===== config.mk =====
export PLATFORM = ihp-sg13g2
export DESIGN_NAME = sent_tx_channel
export DESIGN_NICKNAME = d
export VERILOG_FILES = /design/src/rtl/sent_pkg.sv /design/src/rtl/sent_tick_gen.sv /design/src/rtl/sent_tx_channel.sv
export SDC_FILE = /design/constraint.sdc
export NUM_CORES = 1
export LEC_CHECK = 0
export ABC_AREA = 0
export BUFFER_PORTS_ARGS = -buffer_cell sg13g2_buf_1
export CORE_MARGIN = 20
export CORE_UTILIZATION = 29
export DETAILED_ROUTE_END_ITERATION = 8
export PLACE_DENSITY = 0.42
export SLEW_MARGIN = 20
export SYNTH_ARGS = -nofsm -noshare
export SYNTH_HDL_FRONTEND = slang
export SYNTH_HIERARCHICAL = 1
export SYNTH_SLANG_ARGS = --single-unit
export TNS_END_PERCENT = 30

===== constraint.sdc =====
create_clock -name clk -period 8.21 [get_ports clk]
set_clock_uncertainty 0.15 [all_clocks]
set_input_delay 1.642 -clock clk [delete_from_list [all_inputs] [get_ports clk]]
set_output_delay 1.642 -clock clk [all_outputs]
set_load 0.005 [all_outputs]

===== src/rtl/sent_pkg.sv =====
// Shared constants, CRC helpers and FSM state type for the SENT transmit channel.
package sent_pkg;

    localparam logic [1:0] NO_PAUSE       = 2'd0;
    localparam logic [1:0] FIXED_PAUSE    = 2'd1;
    localparam logic [1:0] VARIABLE_PAUSE = 2'd2;
    localparam logic       LEGACY_CRC     = 1'b0;
    localparam logic       RECOMMEND_CRC  = 1'b1;

    // Entry i lives at bits [4*i +: 4]; listed from index 15 down to 0.
    localparam logic [63:0] CRC_TABLE = {4'd5, 4'd8, 4'd2, 4'd15, 4'd11, 4'd6, 4'd12, 4'd1,
                                         4'd4, 4'd9, 4'd3, 4'd14, 4'd10, 4'd7, 4'd13, 4'd0};
    localparam logic [3:0]  CRC_SEED  = 4'd5;

    localparam logic [9:0] SYNC_TICKS     = 10'd56;
    localparam logic [9:0] NIB_BASE_TICKS = 10'd12;

    localparam logic [7:0]  CTICK_MIN = 8'd3;
    localparam logic [7:0]  CTICK_MAX = 8'd90;
    localparam logic [7:0]  LTICK_MIN = 8'd4;
    localparam logic [7:0]  LTICK_MAX = 8'd11;
    localparam logic [15:0] PLEN_MIN  = 16'd12;
    localparam logic [15:0] PLEN_MAX  = 16'd768;
    localparam logic [9:0]  PAUSE_MIN = 10'd12;

    localparam logic [7:0] DEF_CTICK = 8'd3;
    localparam logic [3:0] DEF_LTICK = 4'd5;
    localparam logic [1:0] DEF_MODE  = NO_PAUSE;
    localparam logic [9:0] DEF_PLEN  = 10'd12;
    localparam logic       DEF_CRC   = LEGACY_CRC;

    typedef enum logic [2:0] {
        ST_IDLE,
        ST_FETCH,
        ST_LOAD,
        ST_SYNC,
        ST_NIB,
        ST_PAUSE
    } sent_state_e;

    function automatic logic [3:0] crc_tab(input logic [3:0] idx);
        return CRC_TABLE[{idx, 2'b00} +: 4];
    endfunction

    // Data nibbles D1..D6 only, D1 (bits 23:20) first; status is not covered.
    function automatic logic [3:0] crc4(input logic [23:0] data, input logic mode);
        logic [3:0] c;
        c = CRC_SEED;
        for (int i = 5; i >= 0; i--) c = data[i*4 +: 4] ^ crc_tab(c);
        if (mode == RECOMMEND_CRC) c = crc_tab(c);
        return c;
    endfunction

    function automatic logic [9:0] frame_ticks(input logic [27:0] word, input logic [3:0] crc);
        logic [9:0] t;
        t = SYNC_TICKS + 10'd96 + {6'd0, crc};
        for (int i = 0; i < 7; i++) t = t + {6'd0, word[i*4 +: 4]};
        return t;
    endfunction

endpackage


===== src/rtl/sent_tick_gen.sv =====
// Programmable tick divider: tick_o pulses on the last clock of each period.
module sent_tick_gen #(
    parameter int TICK_CNT_W = 16
) (
    input  logic                  clk,
    input  logic                  rst,
    input  logic                  restart_i,
    input  logic [TICK_CNT_W-1:0] period_i,
    output logic                  tick_o
);

    logic [TICK_CNT_W-1:0] cnt_q;
    logic [TICK_CNT_W-1:0] cnt_d;

    assign tick_o = (cnt_q == period_i - TICK_CNT_W'(1));

    always_comb begin
        cnt_d = cnt_q + TICK_CNT_W'(1);
        if (restart_i || tick_o) cnt_d = '0;
    end

    always_ff @(posedge clk or posedge rst) begin
        if (rst) cnt_q <= '0;
        else     cnt_q <= cnt_d;
    end

endmodule


===== src/rtl/sent_tx_channel.sv =====
// One SENT transmit channel: pops frame words from its FIFO and drives sync,
// status, six data nibbles, CRC and optional pause onto the idle-high line.
module sent_tx_channel
    import sent_pkg::*;
#(
    parameter int CLK_FREQ   = 10000000,
    parameter int TICK_CNT_W = 16
) (
    input  logic        clk,
    input  logic        rst,
    input  logic        cfg_valid,
    input  logic [7:0]  cfg_ctick_len,
    input  logic [7:0]  cfg_ltick_len,
    input  logic [1:0]  cfg_pause_mode,
    input  logic [15:0] cfg_pause_len,
    input  logic        cfg_crc_mode,
    input  logic        fifo_empty,
    output logic        fifo_rd_en,
    input  logic [31:0] fifo_dout,
    output logic        sent_o,
    output logic        busy,
    output logic        frame_done,
    output sent_state_e dbg_state_o
);

    localparam int CLKS_PER_US = CLK_FREQ / 1000000;

    sent_state_e state_q, state_d;
    logic [27:0] word_q, word_d;
    logic [3:0]  crc_q, crc_d;
    logic [2:0]  nib_idx_q, nib_idx_d;
    logic [9:0]  sym_cnt_q, sym_cnt_d;
    logic [9:0]  pause_ticks_q, pause_ticks_d;
    logic [7:0]  act_ctick_q, act_ctick_d;
    logic [3:0]  act_ltick_q, act_ltick_d;
    logic [1:0]  act_mode_q, act_mode_d;
    logic        sent_q, sent_d;
    logic        frame_done_q, frame_done_d;

    logic [7:0]  shd_ctick_q, shd_ctick_d;
    logic [3:0]  shd_ltick_q, shd_ltick_d;
    logic [1:0]  shd_mode_q, shd_mode_d;
    logic [9:0]  shd_plen_q, shd_plen_d;
    logic        shd_crc_q, shd_crc_d;

    logic [3:0]  crc_new, cur_nib;
    logic [9:0]  ft_new, pause_new, sym_len;
    logic        tick, restart, rd_en, line_active;
    logic [TICK_CNT_W-1:0] period;
    logic        unused_hi;

    assign unused_hi   = ^fifo_dout[31:28];
    assign period      = TICK_CNT_W'(act_ctick_q) * TICK_CNT_W'(CLKS_PER_US);
    assign fifo_rd_en  = rd_en & ~rst;
    assign busy        = (state_q != ST_IDLE) | fifo_rd_en;
    assign sent_o      = sent_q;
    assign frame_done  = frame_done_q;
    assign dbg_state_o = state_q;

    sent_tick_gen #(.TICK_CNT_W(TICK_CNT_W)) u_tick (
        .clk       (clk),
        .rst       (rst),
        .restart_i (restart),
        .period_i  (period),
        .tick_o    (tick)
    );

    // Shadow config with clamping; a pause mode of 3 collapses to no pause.
    always_comb begin
        shd_ctick_d = shd_ctick_q;
        shd_ltick_d = shd_ltick_q;
        shd_mode_d  = shd_mode_q;
        shd_plen_d  = shd_plen_q;
        shd_crc_d   = shd_crc_q;
        if (cfg_valid) begin
            if (cfg_ctick_len < CTICK_MIN)      shd_ctick_d = CTICK_MIN;
            else if (cfg_ctick_len > CTICK_MAX) shd_ctick_d = CTICK_MAX;
            else                                shd_ctick_d = cfg_ctick_len;
            if (cfg_ltick_len < LTICK_MIN)      shd_ltick_d = 4'(LTICK_MIN);
            else if (cfg_ltick_len > LTICK_MAX) shd_ltick_d = 4'(LTICK_MAX);
            else                                shd_ltick_d = 4'(cfg_ltick_len);
            if (cfg_pause_len < PLEN_MIN)       shd_plen_d  = 10'(PLEN_MIN);
            else if (cfg_pause_len > PLEN_MAX)  shd_plen_d  = 10'(PLEN_MAX);
            else                                shd_plen_d  = 10'(cfg_pause_len);
            shd_mode_d = (cfg_pause_mode == 2'd3) ? NO_PAUSE : cfg_pause_mode;
            shd_crc_d  = cfg_crc_mode;
        end
    end

    // Frame-constant values, evaluated against the word arriving in LOAD.
    always_comb begin
        crc_new = crc4(fifo_dout[23:0], shd_crc_d);
        ft_new  = frame_ticks(fifo_dout[27:0], crc_new);
        if (shd_mode_d == FIXED_PAUSE)           pause_new = shd_plen_d;
        else if (shd_plen_d >= ft_new + 10'd12)  pause_new = shd_plen_d - ft_new;
        else                                     pause_new = PAUSE_MIN;
    end

    always_comb begin
        cur_nib = crc_q;
        if (nib_idx_q != 3'd7) cur_nib = word_q[4*(6 - int'(nib_idx_q)) +: 4];
        case (state_q)
            ST_NIB:   sym_len = NIB_BASE_TICKS + {6'd0, cur_nib};
            ST_PAUSE: sym_len = pause_ticks_q;
            default:  sym_len = SYNC_TICKS;
        endcase
    end

    always_comb begin
        state_d       = state_q;
        word_d        = word_q;
        crc_d         = crc_q;
        nib_idx_d     = nib_idx_q;
        sym_cnt_d     = sym_cnt_q;
        pause_ticks_d = pause_ticks_q;
        act_ctick_d   = act_ctick_q;
        act_ltick_d   = act_ltick_q;
        act_mode_d    = act_mode_q;
        restart       = 1'b0;
        rd_en         = 1'b0;
        frame_done_d  = 1'b0;
        case (state_q)
            ST_IDLE: begin
                if (!fifo_empty) begin
                    rd_en   = 1'b1;
                    state_d = ST_FETCH;
                end
            end
            ST_FETCH: state_d = ST_LOAD;
            ST_LOAD: begin
                word_d        = fifo_dout[27:0];
                crc_d         = crc_new;
                pause_ticks_d = pause_new;
                act_ctick_d   = shd_ctick_d;
                act_ltick_d   = shd_ltick_d;
                act_mode_d    = shd_mode_d;
                restart       = 1'b1;
                sym_cnt_d     = '0;
                nib_idx_d     = '0;
                state_d       = ST_SYNC;
            end
            ST_SYNC, ST_NIB, ST_PAUSE: begin
                if (tick) begin
                    if (sym_cnt_q != sym_len - 10'd1) begin
                        sym_cnt_d = sym_cnt_q + 10'd1;
                    end else begin
                        sym_cnt_d = '0;
                        if (state_q == ST_SYNC) begin
                            state_d = ST_NIB;
                        end else if (state_q == ST_NIB && nib_idx_q != 3'd7) begin
                            nib_idx_d = nib_idx_q + 3'd1;
                        end else if (state_q == ST_NIB && act_mode_q != NO_PAUSE) begin
                            state_d = ST_PAUSE;
                        end else begin
                            state_d      = ST_IDLE;
                            frame_done_d = 1'b1;
                        end
                    end
                end
            end
            default: state_d = ST_IDLE;
        endcase
        // Line level is registered from next-state values so it only moves on ticks.
        line_active = (state_d == ST_SYNC) || (state_d == ST_NIB) || (state_d == ST_PAUSE);
        sent_d      = !(line_active && (sym_cnt_d < {6'd0, act_ltick_d}));
    end

    always_ff @(posedge clk or posedge rst) begin
        if (rst) begin
            state_q       <= ST_IDLE;
            word_q        <= '0;
            crc_q         <= '0;
            nib_idx_q     <= '0;
            sym_cnt_q     <= '0;
            pause_ticks_q <= PAUSE_MIN;
            act_ctick_q   <= DEF_CTICK;
            act_ltick_q   <= DEF_LTICK;
            act_mode_q    <= DEF_MODE;
            sent_q        <= 1'b1;
            frame_done_q  <= 1'b0;
            shd_ctick_q   <= DEF_CTICK;
            shd_ltick_q   <= DEF_LTICK;
            shd_mode_q    <= DEF_MODE;
            shd_plen_q    <= DEF_PLEN;
            shd_crc_q     <= DEF_CRC;
        end else begin
            state_q       <= state_d;
            word_q        <= word_d;
            crc_q         <= crc_d;
            nib_idx_q     <= nib_idx_d;
            sym_cnt_q     <= sym_cnt_d;
            pause_ticks_q <= pause_ticks_d;
            act_ctick_q   <= act_ctick_d;
            act_ltick_q   <= act_ltick_d;
            act_mode_q    <= act_mode_d;
            sent_q        <= sent_d;
            frame_done_q  <= frame_done_d;
            shd_ctick_q   <= shd_ctick_d;
            shd_ltick_q   <= shd_ltick_d;
            shd_mode_q    <= shd_mode_d;
            shd_plen_q    <= shd_plen_d;
            shd_crc_q     <= shd_crc_d;
        end
    end

endmodule


==> run metrics, run 1 <==
crit path time final=5870 ps; status=complete, but fails checks; via/cell ratio=6.49; Synth top area share=0.298; power per cell area=139 nW/µm²; layout net count=1,538; global-route wire length before repair=65.2 mm; Sum Neg Setup Slack=0 ps; Die Y=295 µm; Area contributors post-synth=dfrbpq_1, xnor2_1, mux2_1; Overall Global Routing Usage=0.0622; vias in the first global route=9,847; antenna-violating nets left=0; wire length on Metal3=17.7 mm; Avg Synthesized Cell Area=13.8 µm²; total CTS buffers=49; endpoints failing setup=0; Initial Util=0.297; critical path data arrival time=5940 ps; crit start category=primary input; synthesized cell area=18,900 µm²; Peak VDD IR=0.00323 V; Final Hold Vio Count=0; crit path kind=in -> reg; Synth Instances=1,374; Placer Congestion=0.497; Worst slew margin=0.792; IO Count=78; failing checks=max-fanout violations; CTS clk-pin slew, worst paths=20 ps; Die W=295 µm; Post-CTS Setup Bufs=0; synthesized flop and latch total=115; clock buffer depth=3; FMAX=0.170 GHz; pins over their fanout limit=1; post-CTS sizing=0; Worst Setup End Kind=flip-flop; tap cell count=0; # rows=66; WL Metal2=23.4 mm; Place WS=1880 ps; Core Util, Final=0.322; Core Area=63,600 µm²; Post-route DRC=0; Max-cap violations=0; Hold Crit Class=reg -> reg; register area share after synthesis=0.298; Final Max Tran Viols=0; first-iteration detailed-routing DRC count=442; Synth-to-Final Area Change=8.32%; CTS H-tree depth=5; Synth area leader=dfrbpq_1; count of unique library cells instantiated by Yosys=40; root buf cell=buf_8; RSZ-0062 raised after global routing=false; CP required=8280 ps; Total Wirelength=41.8 mm; Die ar.=87,200 µm²; DR WL/cell=28.3 µm; Setup WS post-layout=2340 ps; DPL Wire Length=33.3 mm; top_reg_cell synth=dfrbpq_1; Vias=9,587; most common library cells after synthesis=nand2_1, dfrbpq_1, o21ai_1; initial antenna violation count=0; most common cell in the netlist=nand2_1; gr ovfl total=0; Clk Latency, worst-skew pair=370 ps; Max FO, Critical Path=8; CTS tree=done; share of layout cells above drive strength 1=0.0501; clock sink count=115; port bufs=73; DRT Pass-1 Iters=5; hold_buf cts=0; Pleak=2780 nW; DR WL Metal4=668 µm; actual slew at the worst max-slew pin=521 ps; Final Cycle Share=0.715; yosys warns=4; n_diodes=0; pin count of the biggest net entering global routing=17
## cell families (layout without fill, tap and decap cells)
group | Yosys count | after routing | synth area share
flip-flops | 115 | 115 | 0.298
multiplexers | 71 | 71 | 0.0766
AND/OR/NAND/NOR | 572 | 572 | 0.275
other | 1 | 14 | 0.000384
buffers and inverters | 178 | 269 | 0.0793
XOR/XNOR | 143 | 143 | 0.110
AO/OA/AOI/OAI | 294 | 294 | 0.161
## where the power goes
part           switching, mW  internal [mW]
Combinational          0.702          0.470
Clock                  0.241          0.581
Sequential            0.0351          0.823
## critical path, cell delays in order
cell and delay (ps):
buf_1 70, buf_1 160, inv_2 100, a21oi_2 250, inv_2 130, and2_1 140
nand2_1 60, mux2_1 120, nand3_1 230, xnor2_1 340, xnor2_1 320, a21oi_1 120
or4_1 220, nor4_1 170, buf_1 200, nor4_1 80, a221oi_1 150, nand4_1 370
or2_1 190, a221oi_1 100, or4_1 170, nand2_2 60, a21oi_2 120, nand3_1 280
o21ai_1 150
## placed cells by master, fill, tap and decap left out, types with 4 or more instances in the layout
cell,synthesis,final
buf_1,77,146
nand2_1,129,129
o21ai_1,115,115
dfrbpq_1,115,115
xnor2_1,103,103
nor2_1,97,97
a21oi_1,80,80
inv_1,58,71
nand3_1,68,68
mux2_1,63,63
nor3_1,51,51
xor2_1,40,40
a21o_1,37,37
and2_1,34,34
buf_8,6,33
a221oi_1,31,31
nor2b_1,29,29
nor4_1,29,29
nand2b_1,28,28
a22oi_1,28,28
or2_1,22,22
nand4_1,19,19
buf_16,2,16
tielo,1,14
and3_1,13,13
nand3b_1,11,11
and4_1,10,10
or3_1,9,9
nor3_2,9,9
mux4_1,8,8
or4_1,4,4
nor4_2,4,4
## sequential cells by signal (all words and copies together), names as in the netlist, 8 cells and up
signal	flops
act_ctick_q	8
pause_ticks_q	10
shd_ctick_q	8
shd_plen_q	10
sym_cnt_q	10
u_tick/cnt_q	16
word_q	28
## worst paths after layout
path | slack [ps] | from | end | depth (start not counted)
setup / recovery | 2340 | cfg_valid | pause_ticks_q[2]$_DFFE_PP1P_ | 25
hold / removal | 120 | shd_ctick_q[7]$_DFF_PP0_ | shd_ctick_q[7]$_DFF_PP0_ | 1
setup reg to reg | 3790 | shd_crc_q$_DFF_PP0_ | pause_ticks_q[2]$_DFFE_PP1P_ | 22
hold reg to reg | 120 | shd_ctick_q[7]$_DFF_PP0_ | shd_ctick_q[7]$_DFF_PP0_ | 1
max in group asynchronous | 5260 | rst | word_q[20]$_DFFE_PP0P_ | 6
min in group asynchronous | 1450 | rst | u_tick/cnt_q[8]$_DFF_PP0_ | 2
## layer usage
layer | part of all wire | vias up | GRT usage
Metal4 | 0.016 | 0 | 0.000780
Metal3 | 0.42 | 115 | 0.0960
Metal2 | 0.56 | 4413 | 0.159
Metal1 | - | 5059 | -
Metal5 | 0 | - | 0
## cell type report
cell class | count | area (µm²)
Inverter | 61 | 341
Tie cell | 14 | 102
Timing Repair Buffer | 146 | 1060
Sequential cell | 115 | 5630
Clock buffer | 49 | 1500
Clock inverter | 13 | 70.8
Multi-Input combinational cell | 1080 | 11800
Fill cell | 4301 | 43100
## per-stage QoR
stage	instance area [µm²]	hold WS, ps	cells	power, mW
6_report	20500	123	1478	2.85
5_1_grt	20500	143	1478	3.04
4_1_cts	20500	123	1478	2.87
3_5_place_dp	18900	117	1416	2.04
3_3_place_gp	18900	116	1416	2.03
2_1_floorplan	19000	106	1387	1.87
Power figures use the tool's default switching activity.
==> run 2, diff against run 1 <==
--- a/config.mk
+++ b/config.mk
@@ -5,12 +5,12 @@
 export SDC_FILE = /design/constraint.sdc
 export NUM_CORES = 1
 export LEC_CHECK = 0
-export ABC_AREA = 0
+export ABC_AREA = 1
 export BUFFER_PORTS_ARGS = -buffer_cell sg13g2_buf_1
 export CORE_MARGIN = 20
 export CORE_UTILIZATION = 29
 export DETAILED_ROUTE_END_ITERATION = 8
-export PLACE_DENSITY = 0.42
+export PLACE_DENSITY = 0.44
 export SLEW_MARGIN = 20
 export SYNTH_ARGS = -nofsm -noshare
 export SYNTH_HDL_FRONTEND = slang
==> constraint.sdc (replaced) <==
create_clock -name clk -period 5 [get_ports clk]
set_clock_uncertainty 0.15 [all_clocks]
set_input_delay 1 -clock clk [delete_from_list [all_inputs] [get_ports clk]]
set_output_delay 1 -clock clk [all_outputs]
set_load 0.005 [all_outputs]
==> run 2 against run 1 <==
The flow still finishes with violations (max-fanout violations); synthesized cell count decreased by 6.1%; critical path depth increased by 14; register-to-register slack got worse by 3100 ps; flip-flop and latch count unchanged; cell count increased by 7.1%; worst setup slack got worse by 2100 ps; first-iteration DRC count decreased by 33%; global-route usage decreased by 0.080 points; via count decreased by 10%; worst hold slack improved by 2.2 ps; sequential share of layout area increased by 1.1 points; core utilization increased by 4.0 points; critical path type unchanged.
==> run metrics, run 2 <==
status=complete, but fails checks; failing checks=max-fanout violations; count of unique library cells instantiated by Yosys=35; max FFs per register=28; actual slew at the worst max-slew pin=400 ps; hold_buf cts=0; fillers=3,646; pin count of the biggest net entering global routing=17; synthesized cell area=16,200 µm²; global-route wire length before repair=55.5 mm; Synth-to-Final Area Change=21.7%; Max-cap violations=0; Area contributors post-synth=dfrbpq_1, nand2_1, xnor2_1; FF+latch area=5630 µm²; Die ar.=76,300 µm²; tap cell count=0; Initial Util=0.298; crit path time final=4720 ps; root buf cell=buf_8; CTS H-tree depth=5; Largest regs=word_q (28), u_tick/cnt_q (16); most common cell in the netlist=nand2_1; Worst Hold End=shd_ctick_q[7]$_DFF_PP0_; FF-to-FF End=sent_o$_DFF_PP1_; CTS clk-pin slew, worst paths=20 ps; Placer Congestion=0.515; crit start category=primary input; DR WL/cell=22.2 µm; FF-to-FF setup slack=650 ps; endpoints failing setup=0; Reg2Reg Depth=39; pins over their fanout limit=1; DPL Wire Length=28.4 mm; share of layout cells above drive strength 1=0.110; WL Metal2=18.7 mm; layout net count=1,643; n_diodes=0; Slowest-stage cell, CP=nand3_1; Total Wirelength=35.1 mm; Final Cycle Share=0.944; most common library cells after synthesis=nand2_1, inv_1, dfrbpq_1; Worst Setup End Kind=flip-flop; gr ovfl total=0; initial antenna violation count=0; Vias=8,593; crit path kind=in -> reg; Synth Instances=1,290; critical path data arrival time=4820 ps; largest stage delay on the critical path=180 ps; antenna-violating nets left=0; yosys warns=4; commonest non-fill, non-tap cell in the layout=buf_1; vias in the first global route=8,842; IO Count=78; Hold Path Depth=1; Final Hold Vio Count=0; DR WL Metal4=345 µm; wire length on Metal3=16.1 mm; launch point of the critical path=fifo_dout[22]; Clk Latency, worst-skew pair=370 ps; Die W=276 µm; Overall Global Routing Usage=0.0614; Place WS=-206 ps; DRT Pass-1 Iters=5; port bufs=73; first-iteration detailed-routing DRC count=298; Avg Synthesized Cell Area=12.5 µm²; CP required=5100 ps; hold wc startpoint=shd_ctick_q[7]$_DFF_PP0_; Final Max Tran Viols=0; register area share after synthesis=0.348; # rows=61; RSZ-0062 raised after global routing=true; Core Area=54,300 µm²; Die Y=276 µm; synthesized flop and latch total=115; total CTS buffers=49; via/cell ratio=5.43; Synth area leader=dfrbpq_1; Hold Crit Class=reg -> reg; top_reg_cell synth=dfrbpq_1; Core Util, Final=0.362; multi-input logic area=9350 µm²; Synth top area share=0.348; Post-route DRC=0; Biggest register=word_q; clock buffer depth=3; clock sink count=115; Max FO, Critical Path=8; CTS tree=done; FMAX=0.212 GHz; most frequent cells in the layout=buf_1, nand2_1, inv_1; Worst slew margin=0.841; worst r2r src=act_ctick_q[4]$_DFFE_PP0P_; most frequent CP cell=nand3_1; Setup WS post-layout=278 ps
==> run 2: critical path: cells and delay by family <==
| kind | cells | cell delay, ps |
|---|---|---|
| xor gates and xnor gates | 6 | 840 |
| buffers and inverters | 8 | 760 |
| and+or+nand+nor | 21 | 1790 |
| AOI/OAI and AO/OA | 4 | 440 |
==> run 2: how the worst max path moves through the flow <==
stage | endpoint | depth (start not counted)
after CTS | pause_ticks_q[0]$_DFFE_PP0P_ | 43
final | pause_ticks_q[0]$_DFFE_PP0P_ | 39
after global placement | pause_ticks_q[0]$_DFFE_PP0P_ | 41
after global routing | pause_ticks_q[0]$_DFFE_PP0P_ | 36
after detailed placement | pause_ticks_q[4]$_DFFE_PP0P_ | 43
after floorplan | pause_ticks_q[0]$_DFFE_PP0P_ | 39
==> run 2: routing by layer <==
layer   GRT usage  part of all wire  up-vias
Metal1          -                 -     4776
Metal2      0.146              0.53     3745
Metal3      0.104              0.46       72
Metal4          0            0.0098        0
Metal5          0                 0        -
==> run 2: logic make-up after synthesis <==
family,Yosys count,synth area share
and+or+nand+nor,629,0.318
buffers and inverters,210,0.0875
AOI/OAI and AO/OA,186,0.110
xor gates and xnor gates,139,0.125
DFF,115,0.348
muxes,10,0.0112
other,1,0.000449
==> run 2: area by class of cell <==
cell class	count	share of cell area
inverter	173	0.0487
multi-input combinational	964	0.475
sequential	115	0.286
tie	9	0.00332
clock buffer	49	0.0764
timing repair buffer	260	0.107
clock inverter	13	0.00359
==> run 2: repair_timing <==
item | CTS | global route
setup endpoints to repair | 0 | 11
endpoints found under the hold margin | 0 | 0
setup buffers | 0 | 25
gates resized for setup | 0 | 84
==> run 2: per-stage QoR <==
step           cell area [µm²]  instances  hold WS (ps)  TNS (ps)
5_1_grt                  19700       1583           129      -616
3_5_place_dp             17500       1498           117     -1940
2_1_floorplan            16200       1298           106         0
6_report                 19700       1583           125         0
3_3_place_gp             17500       1498           117      -938
4_1_cts                  19100       1560           123         0
Power of run 2 is left out: the tool's default activity adds up to more than one toggle a clock period on the data nets, which glitch-free logic cannot reach.
==> run 3, diff against run 2 <==
--- a/config.mk
+++ b/config.mk
@@ -8,9 +8,8 @@
 export ABC_AREA = 1
 export BUFFER_PORTS_ARGS = -buffer_cell sg13g2_buf_1
 export CORE_MARGIN = 20
-export CORE_UTILIZATION = 29
+export CORE_UTILIZATION = 30
 export DETAILED_ROUTE_END_ITERATION = 8
-export PLACE_DENSITY = 0.44
 export SLEW_MARGIN = 20
 export SYNTH_ARGS = -nofsm -noshare
 export SYNTH_HDL_FRONTEND = slang
==> constraint.sdc (replaced) <==
create_clock -name clk -period 4 [get_ports clk]
set_clock_uncertainty 0.15 [all_clocks]
set_input_delay 0.8 -clock clk [delete_from_list [all_inputs] [get_ports clk]]
set_output_delay 0.8 -clock clk [all_outputs]
set_load 0.005 [all_outputs]
==> run 3 against run 2 <==
Flip-flop and latch count unchanged; wire length grew 2.3%; register-to-register slack worse by 660 ps; non-clock buffer count increased by 117; the run ends with max-fanout violations, negative setup slack unresolved.
==> run metrics, run 3 (synthesis results as in run 2) <==
status=complete, but fails checks; failing checks=max-fanout violations, negative setup slack; commonest non-fill, non-tap cell in the layout=buf_1; global-route wire length before repair=57.0 mm; critical path data arrival time=4710 ps; endpoints failing setup=12; FMAX=0.216 GHz; Core Area=52,600 µm²; CTS H-tree depth=5; largest stage delay on the critical path=190 ps; port bufs=73; CP required=4090 ps; clock buffer depth=3; CTS clk-pin slew, worst paths=20 ps; crit start category=primary input; Post-route DRC=0; Die W=272 µm; clock sink count=115; hold_buf cts=0; RSZ-0062 raised after global routing=true; DPL Wire Length=27.8 mm; FF-to-FF setup slack=-10 ps; CTS tree=done; n_diodes=0; antenna-violating nets left=0; pins over their fanout limit=1; Biggest register=word_q; # rows=60; Slowest-stage cell, CP=xor2_1; tap cell count=0; Clk Latency, worst-skew pair=370 ps; hold wc startpoint=pause_ticks_q[9]$_DFFE_PP0P_; Final Max Tran Viols=0; Final Cycle Share=1.15; first-iteration detailed-routing DRC count=492; Placed Instances=1,567; share of layout cells above drive strength 1=0.134; Synth-to-Final Area Change=28.0%; Max-cap violations=0; worst r2r src=act_ctick_q[2]$_DFFE_PP0P_; root buf cell=buf_8; Worst Setup End Kind=flip-flop; FF-to-FF End=sent_o$_DFF_PP1_; crit path time final=4620 ps; layout net count=1,760; max FFs per register=28; Die ar.=74,100 µm²; Worst slew margin=0.858; via/cell ratio=5.57; Overall Global Routing Usage=0.0642; Hold Path Depth=2; Initial Util=0.308; Die Y=272 µm; Reg2Reg Depth=37; Placer Congestion=0.510; vias in the first global route=9,298; crit path kind=in -> reg; gr ovfl total=0; Max FO, Critical Path=8; fillers=3,397; most frequent cells in the layout=buf_1, nand2_1, inv_1; pin count of the biggest net entering global routing=17; Hold Crit Class=reg -> reg; initial antenna violation count=0; total CTS buffers=49; most frequent CP cell=nand2_2; Vias=9,474; actual slew at the worst max-slew pin=355 ps; Largest regs=word_q (28), u_tick/cnt_q (16); Final Hold Vio Count=0; Setup WS post-layout=-620 ps; IO Count=78; DR WL/cell=21.1 µm; Total Wirelength=35.9 mm; Worst Hold End=pause_ticks_q[9]$_DFFE_PP0P_; DRT Pass-1 Iters=5; fin cells=1,700
## run 3: through the flow
stage	setup WS [ps]	TNS [ps]	util	hold slack [ps]	area, µm²
2_1_floorplan	-368	-3620	-	106	16200
3_3_place_gp	-837	-8230	0.343	115	18000
3_5_place_dp	-961	-9410	0.343	117	18000
4_1_cts	-311	-3270	0.387	139	20400
5_1_grt	-931	-10790	0.394	153	20700
6_report	-620	-6540	0.394	139	20700
## run 3: how the worst max path moves through the flow
stage                        startpoint                            to  slack, ps
final                     fifo_dout[20]  pause_ticks_q[4]$_DFFE_PP0P_       -620
after global routing      fifo_dout[20]  pause_ticks_q[4]$_DFFE_PP0P_       -930
after CTS                 fifo_dout[22]  pause_ticks_q[1]$_DFFE_PP0P_       -310
after detailed placement  fifo_dout[22]  pause_ticks_q[1]$_DFFE_PP0P_       -960
after global placement    fifo_dout[20]  pause_ticks_q[9]$_DFFE_PP0P_       -840
after floorplan           fifo_dout[22]  pause_ticks_q[0]$_DFFE_PP0P_       -370
## run 3: area by class of cell
class | instances | area (µm²) | area share
timing repair buffer | 377 | 3000 | 0.145
sequential | 115 | 5630 | 0.272
clock buffer | 49 | 1500 | 0.0727
inverter | 173 | 958 | 0.0463
multi-input combinational | 964 | 9470 | 0.457
tie | 9 | 65.3 | 0.00316
clock inverter | 13 | 70.8 | 0.00342
## run 3: what timing repair did
action	CTS	global route
gates resized for setup	73	63
setup buffers	56	20
endpoints found under the hold margin	0	0
pin swaps	47	67
gates cloned	0	0
endpoints found under the setup margin	11	19
## run 3: worst max-delay path: cells and delay by family
family / cells / cell delay (ps)
AO/OA/AOI/OAI: 4 / 320
XOR/XNOR: 2 / 350
buffers and inverters: 9 / 850
AND/OR/NAND/NOR: 30 / 2410
## run 3: layer usage
metal   global-route usage  share of wire  vias up  wire length [µm]
Metal1                   -              -     5034                 -
Metal2               0.164           0.55     4204             19600
Metal3              0.0995           0.42      236             15100
Metal4            0.000584          0.033        0              1190
Metal5                   0              0        -                 0
Power of run 3 is left out for the same reason.
